File: src/rtl/frame_divider_if.sv
// frame_divider_if: vsync input, channel controls and frame-strobe outputs of the frame divider.
interface frame_divider_if #(
   parameter int CNT_W  = 8,
   parameter int NUM_CH = 2
);
   logic                    vsync_in;
   logic                    enable;
   logic [NUM_CH*CNT_W-1:0] divisor;
   logic [NUM_CH-1:0]       frame_enable;
   logic [CNT_W-1:0]        frame_count;
   logic                    frame_evt;
   logic                    vsync_lost;
   modport master (
      output vsync_in, enable, divisor,
      input  frame_enable, frame_count, frame_evt, vsync_lost
   );
   modport slave (
      input  vsync_in, enable, divisor,
      output frame_enable, frame_count, frame_evt, vsync_lost
   );
endinterface

File: src/rtl/frame_divider.sv
// frame_divider: synchronises camera vsync, strobes per-channel divided frame enables, watches for vsync loss.
module frame_divider #(
   parameter int CNT_W        = 8,
   parameter int NUM_CH       = 2,
   parameter int VSYNC_ACT_LO = 1,
   parameter int SYNC_STAGES  = 2,
   parameter int TO_W         = 20,
   parameter int TIMEOUT      = 600000
) (
   input logic            clk,
   input logic            reset,
   frame_divider_if.slave bus
);
   localparam logic ACT = (VSYNC_ACT_LO != 0) ? 1'b0 : 1'b1;
   logic [SYNC_STAGES-1:0] sync_q, sync_d;
   logic                   edge_q, hit_q, hit_d, evt_q, lost_q, lost_d;
   logic [CNT_W-1:0]       cnt_q, cnt_d;
   logic [TO_W-1:0]        wd_q, wd_d;
   logic [CNT_W-1:0]       c_q [NUM_CH];
   logic [CNT_W-1:0]       c_d [NUM_CH];
   logic [CNT_W-1:0]       div [NUM_CH];
   logic [NUM_CH-1:0]      fen_q, fen_d;
   for (genvar g = 0; g < NUM_CH; g++) begin : g_div
      assign div[g] = bus.divisor[g*CNT_W +: CNT_W];
   end
   // hit_q is the detected edge one stage before it appears on frame_evt; all state updates key off it
   always_comb begin
      sync_d = {sync_q[SYNC_STAGES-2:0], bus.vsync_in};
      hit_d  = (edge_q != ACT) && (sync_q[SYNC_STAGES-1] == ACT);
      cnt_d  = hit_q ? cnt_q + CNT_W'(1) : cnt_q;
      wd_d   = hit_q ? '0 : (wd_q == TO_W'(TIMEOUT) ? wd_q : wd_q + TO_W'(1));
      lost_d = !hit_q && (wd_d == TO_W'(TIMEOUT));
      fen_d  = '0;
      for (int i = 0; i < NUM_CH; i++) begin
         fen_d[i] = bus.enable && (div[i] != '0) && hit_q && (c_q[i] >= div[i] - CNT_W'(1));
         c_d[i]   = (!bus.enable || div[i] == '0 || fen_d[i]) ? '0 :
                    (hit_q ? c_q[i] + CNT_W'(1) : c_q[i]);
      end
   end
   always_ff @(posedge clk) begin
      if (!reset) begin
         sync_q <= {SYNC_STAGES{~ACT}};
         edge_q <= ~ACT;
         hit_q  <= 1'b0;
         evt_q  <= 1'b0;
         cnt_q  <= '0;
         wd_q   <= '0;
         lost_q <= 1'b0;
         fen_q  <= '0;
         for (int i = 0; i < NUM_CH; i++) c_q[i] <= '0;
      end else begin
         sync_q <= sync_d;
         edge_q <= sync_q[SYNC_STAGES-1];
         hit_q  <= hit_d;
         evt_q  <= hit_q;
         cnt_q  <= cnt_d;
         wd_q   <= wd_d;
         lost_q <= lost_d;
         fen_q  <= fen_d;
         for (int i = 0; i < NUM_CH; i++) c_q[i] <= c_d[i];
      end
   end
   assign bus.frame_evt    = evt_q;
   assign bus.frame_count  = cnt_q;
   assign bus.vsync_lost   = lost_q;
   assign bus.frame_enable = fen_q;
endmodule

File: src/flat_wrapper.sv
// flat-port wrapper written by rule: the top's interface ports become plain ports
module frame_divider_flat 
#(
   parameter int CNT_W        = 8,
   parameter int NUM_CH       = 2,
   parameter int VSYNC_ACT_LO = 1,
   parameter int SYNC_STAGES  = 2,
   parameter int TO_W         = 20,
   parameter int TIMEOUT      = 600000
)
  (clk, reset, bus_vsync_in, bus_enable, bus_divisor, bus_frame_enable, bus_frame_count, bus_frame_evt, bus_vsync_lost);
  frame_divider_if #(.CNT_W(CNT_W), .NUM_CH(NUM_CH)) bus_i ();
  input logic clk;
  input logic reset;
  input wire logic [$bits(bus_i.vsync_in)-1:0] bus_vsync_in;
  input wire logic [$bits(bus_i.enable)-1:0] bus_enable;
  input wire logic [$bits(bus_i.divisor)-1:0] bus_divisor;
  output wire logic [$bits(bus_i.frame_enable)-1:0] bus_frame_enable;
  output wire logic [$bits(bus_i.frame_count)-1:0] bus_frame_count;
  output wire logic [$bits(bus_i.frame_evt)-1:0] bus_frame_evt;
  output wire logic [$bits(bus_i.vsync_lost)-1:0] bus_vsync_lost;
  assign bus_i.vsync_in = bus_vsync_in;
  assign bus_i.enable = bus_enable;
  assign bus_i.divisor = bus_divisor;
  assign bus_frame_enable = bus_i.frame_enable;
  assign bus_frame_count = bus_i.frame_count;
  assign bus_frame_evt = bus_i.frame_evt;
  assign bus_vsync_lost = bus_i.vsync_lost;
  frame_divider #(.CNT_W(CNT_W), .NUM_CH(NUM_CH), .VSYNC_ACT_LO(VSYNC_ACT_LO), .SYNC_STAGES(SYNC_STAGES), .TO_W(TO_W), .TIMEOUT(TIMEOUT)) u_core (.clk(clk), .reset(reset), .bus(bus_i));
endmodule
File: config.mk
export PLATFORM = asap7
export DESIGN_NAME = frame_divider_flat
export DESIGN_NICKNAME = d
export VERILOG_FILES = /design/src/rtl/frame_divider_if.sv /design/src/rtl/frame_divider.sv /design/src/flat_wrapper.sv
export SDC_FILE = /design/constraint.sdc
export NUM_CORES = 1
export LEC_CHECK = 0
export ABC_AREA = 1
export ABC_CLOCK_PERIOD_IN_PS = 450
export BUFFER_PORTS_ARGS = -buffer_cell BUFx2_ASAP7_75t_R
export CORE_UTILIZATION = 55
export CORNER = WC
export CTS_BUF_LIST = BUFx2_ASAP7_75t_R
export DETAILED_ROUTE_END_ITERATION = 8
export GPL_ROUTABILITY_DRIVEN = 1
export PLACE_DENSITY = 0.79
export SLEW_MARGIN = 25
export SYNTH_ARGS = -nofsm -noshare
export SYNTH_HDL_FRONTEND = slang
export SYNTH_SLANG_ARGS = --single-unit
File: constraint.sdc
# times in ps, capacitances in fF
create_clock -name clk -period 450 [get_ports clk]
set_input_delay 90 -clock clk [delete_from_list [all_inputs] [get_ports clk]]
set_output_delay 90 -clock clk [all_outputs]
set_load 1 [all_outputs]
==> impl_metrics.toml, run 1 <==
[status]
status = "finished clean"

[worst_setup_path]
required_ps = 519
path_class = "reg -> reg"
worstRegToRegCells = 9
cp-start-kind = "register"
cp-end-kind = "register"
cp_max_fo = 4
cp.arrival_ps = 510

[timing]
slew_headroom_pct = 56.5
period_minus_slack_ps = 441
final_hold_viol_count = 0
setup_viol = 0
slew_viol_final = 0
period_share_pct = 97.9
fmax_ghz = 2.27
fin_skew_ps = 11.3
fin_setup_tns_ps = 0
worst_slew_pin_slew_ps = 139
hold_ws_ps = 27.4
worst_slack_ps = 9.25

[global_routing]
grt_max_degree = 19
grt_use_total_pct = 6.83
first_global_vias = 3095
grt_pass1_wl_um = 1240
gr-total-overflow = 0

[drt]
dr_total_vias = 3224
viasPerCell = 5.93
final_antenna_net_count = 0
routed_wl_um = 716
drc = 0
drt_iter0_drc = 26
wl_per_cell_um = 1.32
dr.pass1.iters = 3

[logic_synthesis]
synth_cells = 406
async_flop_share_pct = 0
yosys.cell_count.top_type = "NOR2x1"
yosysWarningCount = 1
ys_seq_area_share_pct = 30.9
ys_ff_latch = 52
ys_dominant_reg_cell = "DFFHQNx1"
synth_top_area_cell = "DFFHQNx1"
synth_nets = 426
syn_area_per_cell_um2 = 0.121
syn_area_um2 = 49.1
synth_commonest_cells = "74 x NOR2x1, 57 x INVx1, 52 x DFFHQNx1"
synth_top_cell_area_share_pct = 30.9
yosys.cell_types.count = 25
synthTopCellsByArea = "DFFHQNx1 31%, NOR2x1 13%, NAND2x1 7.1%"

[die]
start_util_pct = 56.9
io_pins = 32
rows = 34
fp.dieW_um = 11.5
die_y_um = 11.5
core_um2 = 86.3
dieArea_um2 = 131

[cells_and_area]
antenna_cells = 0
fin_nets = 495
stdcell_area_um2 = 56.5
area_growth_pct = 14.9
fin_util_pct = 65.4
fin_cells = 544
drive_gt1_share_pct = 31.9

[clock_network]
h-tree-depth = 2
cts.sinks = 52
cts_tree = "done"
cts_buffers = 5
clkLatencyLatePin_ps = 89
clock_tree.root_cell = "BUFx2"
clk_pin_slew_ps = 71
cts_buffer_depth = 2

[placed_design]
io_buffers = 31
placed_cell_area_um2 = 55.5
gp_congestion = 0.537
dp_hpwl_um = 585
pre_cts_slack_ps = -22.2
dpl.cell_count = 534

[min_path]
hold_path.class = "in -> reg"
hold_depth = 2

[power]
p_per_area_nw_per_um2 = 3210
leakage_nw = 706
ir_drop_v = 0.00119
total_power_uw = 181

[run]
drv_cap = 0
==> final timing paths <==
check	from	endpoint	slack [ps]
min reg2reg	u_core.sync_q[1]$_SDFF_PN1_	u_core.edge_q$_SDFF_PN1_	60
min	bus_vsync_in	u_core.sync_q[0]$_SDFF_PN1_	27
max	u_core.wd_q[3]$_SDFF_PN0_	u_core.bus.vsync_lost$_SDFF_PN0_	9
max reg2reg	u_core.wd_q[3]$_SDFF_PN0_	u_core.bus.vsync_lost$_SDFF_PN0_	9
==> worst max-delay path: stages, from the launching register on <==
cell and delay [ps]:
DFFHQNx1 120, INVx1 49, NAND3x1 48, NOR2x1 31, INVx1 38, AO21x1 38
NOR2x1 24, NOR3x1 33, NAND3x1 22, NOR3x1 18
==> routing by layer <==
layer | routed length (um) | share of wire [%] | vias to the layer above | track usage (%)
M6 | 0 | 0 | 0 | 0
M4 | 40 | 5.6 | 19 | 1.74
M2 | 313 | 44 | 1693 | 15.6
M5 | 17 | 2.4 | 0 | 1.99
M1 | - | - | 1412 | -
M3 | 345 | 48 | 100 | 13.8
M7 | 0 | 0 | - | 0
==> sequential cells by signal, indices dropped and copies added (netlist names) <==
signal                   count
u_core.hit_q                 1
u_core.edge_q                1
u_core.wd_q                 20
u_core.bus.vsync_lost        1
u_core.sync_q                2
u_core.bus.frame_enable      2
u_core.bus.frame_evt         1
u_core.c_q                  16
u_core.bus.frame_count       8
==> power breakdown <==
part | leakage, nW | internal (mW) | total [mW] | switching, mW
registers | 134 | 0.108 | 0.109 | 0.000816
logic | 564 | 0.0115 | 0.0262 | 0.0142
clock network | 7.90 | 0.0114 | 0.0459 | 0.0346
total | 706 | 0.131 | 0.181 | 0.0495
==> placed cells by master, fill, tap and decap left out <==
cell and count:
AO21x1 12, BUFx3 3, INVx1 56, NAND3x1 10, BUFx6f 2, NAND2x2 4, INVx2 3, OA21x2 12
AND3x2 2, AND4x1 1, NOR3x1 11, AND2x2 21, OR2x2 3, BUFx2 69, XOR2x2 20, NAND2x1 40
AND3x4 1, INVx4 1, NOR2x1 74, OR3x1 5, DFFHQNx1 52, OAI21x1 27, INVx3 1, XNOR2x2 4
AND3x1 15, NOR2x2 5, AOI22x1 2, AOI21x1 19, OA22x2 1
==> cell type report <==
cell class / instances / area [um^2]
sequential: 52 / 15.2
multi-input combinational: 289 / 30.9
inverter: 58 / 2.57
timing repair buffer: 69 / 5.22
tap: 68 / 1.98
clock buffer: 5 / 0.365
fill: 510 / 29.8
clock inverter: 3 / 0.219
==> kinds of logic after synthesis <==
group | count (synthesis) | synth area share (%)
AND/OR/NAND/NOR | 192 | 38.5
AO/OA/AOI/OAI | 73 | 16.4
buffers and inverters | 65 | 6.38
flip-flops | 52 | 30.9
XOR/XNOR | 24 | 7.84
==> repair_timing <==
item,in CTS,in global routing
resized for setup,0,1
hold buffers,0,0
setup buffers,0,2
endpoints found under the setup margin,0,2
Note: power is estimated with default switching activity, not from simulation.
==> run 2: changes to the inputs <==
--- a/config.mk
+++ b/config.mk
@@ -7,13 +7,14 @@
 export LEC_CHECK = 0
 export ABC_AREA = 1
 export ABC_CLOCK_PERIOD_IN_PS = 450
-export BUFFER_PORTS_ARGS = -buffer_cell BUFx2_ASAP7_75t_R
+export BUFFER_PORTS_ARGS = -buffer_cell BUFx3_ASAP7_75t_R
 export CORE_UTILIZATION = 55
 export CORNER = WC
 export CTS_BUF_LIST = BUFx2_ASAP7_75t_R
 export DETAILED_ROUTE_END_ITERATION = 8
 export GPL_ROUTABILITY_DRIVEN = 1
 export PLACE_DENSITY = 0.79
+export SETUP_SLACK_MARGIN = 20.0
 export SLEW_MARGIN = 25
 export SYNTH_ARGS = -nofsm -noshare
 export SYNTH_HDL_FRONTEND = slang
==> constraint.sdc (replaced) <==
# times in ps, capacitances in fF
create_clock -name clk -period 450 [get_ports clk]
set_input_delay 67.5 -clock clk [delete_from_list [all_inputs] [get_ports clk]]
set_output_delay 67.5 -clock clk [all_outputs]
set_load 1 [all_outputs]
==> impl_metrics.toml, run 2 (same netlist as run 1, synthesis figures left out) <==
[status]
status = "finished clean"

[timing]
slew_viol_final = 0
slew_headroom_pct = 56.3
fmax_ghz = 2.37
period_minus_slack_ps = 423
fin_setup_tns_ps = 0
setup_viol = 0
fin_skew_ps = 9.33
final_hold_viol_count = 0
rsz0062_at_grt = "true"
worst_slew_pin_slew_ps = 140
period_share_pct = 93.9

[global_routing]
grt_use_total_pct = 7.08
first_global_vias = 3120
grt_pass1_wl_um = 1280
gr-total-overflow = 0
grt_max_degree = 19

[cells_and_area]
area_growth_pct = 15.3
largest_reg_flops = 20
fillers = 488
antenna_cells = 0
fin_nets = 495
final_cell_mix = "73 x NOR2x1, 54 x INVx1, 52 x DFFHQNx1, 40 x NAND2x1, 40 x BUFx2"
stdcell_area_um2 = 56.7
mostFrequentLayoutCell = "NOR2x1"
regMostFlops = "u_core.wd_q"
fin_util_pct = 65.7
drive_gt1_share_pct = 32.6

[drt]
final_antenna_net_count = 0
wl_per_cell_um = 1.32
dr_total_vias = 3173
dr.pass1.iters = 3
viasPerCell = 5.87
drt_iter0_drc = 51
routed_wl_um = 716
drc = 0

[worst_setup_path]
cp.arrival_ps = 483
cp_max_fo = 4
critical_path_cell_count = 7
path_class = "reg -> reg"
worst-path-buf-inv = 1
path_cells = "BUFx3, NOR2x1, AND3x2, AND3x2, AND2x2, AO21x1, AND3x1"
path_common_cell = "AND3x2"
required_ps = 510
cp-start-kind = "register"
cp-end-kind = "register"
cp_top_family = "simple AND/OR/NAND/NOR gates"
crit_slowest_cell = "DFFHQNx1"
cp_slowest_stage_delay_ps = 114
worstRegToRegCells = 7

[die]
rows = 34
fp.dieW_um = 11.5
core_um2 = 86.3
start_util_pct = 56.9
io_pins = 32
die_y_um = 11.5
dieArea_um2 = 131

[clock_network]
cts.sinks = 52
cts_buffer_depth = 2
clock_tree.root_cell = "BUFx2"
cts_buffers = 5
cts_tree = "done"
clkLatencyLatePin_ps = 84
clk_pin_slew_ps = 62
h-tree-depth = 2

[run]
drv_cap = 0

[placed_design]
io_buffers = 31
dp_hpwl_um = 602
gp_congestion = 0.537
placed_cell_area_um2 = 55.5

[min_path]
hold_depth = 2
hold_path.class = "in -> reg"

[power]
leakage_nw = 729
p_per_area_nw_per_um2 = 3070
ir_drop_v = 0.00138
total_power_uw = 174
==> run 2: changes by cell type in the layout (fill, tap and decap cells not counted), moves of 2 or more <==
cell and delta:
BUFx2 -29, BUFx6f -2, AND3x2 +2, INVx1 -2
BUFx3 +31, AND3x1 -2
==> run 2: layer usage <==
layer	share of wire (%)	GRT usage (%)	vias up	routed length, um
M4	6.7	2.13	18	48
M1	-	-	1409	-
M6	0	0	0	0
M5	2.1	1.62	0	15
M2	42	16.1	1648	301
M7	0	0	-	0
M3	49	14.5	98	350
==> run 2: area by class of cell <==
| cell class | instances | area [um^2] | share of cell area, % |
|---|---|---|---|
| clock buffers | 5 | 0.365 | 0.643 |
| inverters | 58 | 2.60 | 4.58 |
| repair buffers | 69 | 5.53 | 9.75 |
| multi-input cells | 289 | 31.0 | 54.8 |
| well taps | 68 | 1.98 | 3.50 |
| flip-flops and latches | 52 | 15.2 | 26.8 |
==> run 2: path summary, 6_finish.rpt <==
path / startpoint / end / slack [ps]
max reg2reg: u_core.hit_q$_SDFF_PN0_ / u_core.bus.frame_count[7]$_SDFFE_PN0P_ / 27
max: u_core.hit_q$_SDFF_PN0_ / u_core.bus.frame_count[7]$_SDFFE_PN0P_ / 27
min: bus_vsync_in / u_core.sync_q[0]$_SDFF_PN1_ / 10
min reg2reg: u_core.edge_q$_SDFF_PN1_ / u_core.hit_q$_SDFF_PN0_ / 62
==> run 2: stage by stage <==
stage,worst slack [ps],hold WS [ps],cells
2_1_floorplan,23.8,67.4,406
3_3_place_gp,16.8,67.8,527
3_5_place_dp,8.14,68.5,527
4_1_cts,16.2,9.43,534
5_1_grt,10.9,3.42,541
6_report,27.3,10.3,541
==> run 2: power breakdown <==
group	switching [mW]	leakage (nW)	internal, mW
sequential	0.000915	134	0.108
combinational	0.0139	590	0.0119
clock	0.0296	4.71	0.00902
total	0.0444	729	0.129
==> run 2: timing repair <==
action | 4_1_cts | 5_1_grt
hold buffers | 0 | 0
pin swaps | 0 | 2
gates resized for setup | 2 | 3
setup endpoints to repair | 3 | 3
cloned | 0 | 0
setup buffers | 2 | 7
==> run 2: worst register-to-register path: cells and delay by family, from the launching register on <==
family,cells,stage delay (ps)
compound gates,1,29
flops,1,114
simple gates,5,212
buf+inv,1,46
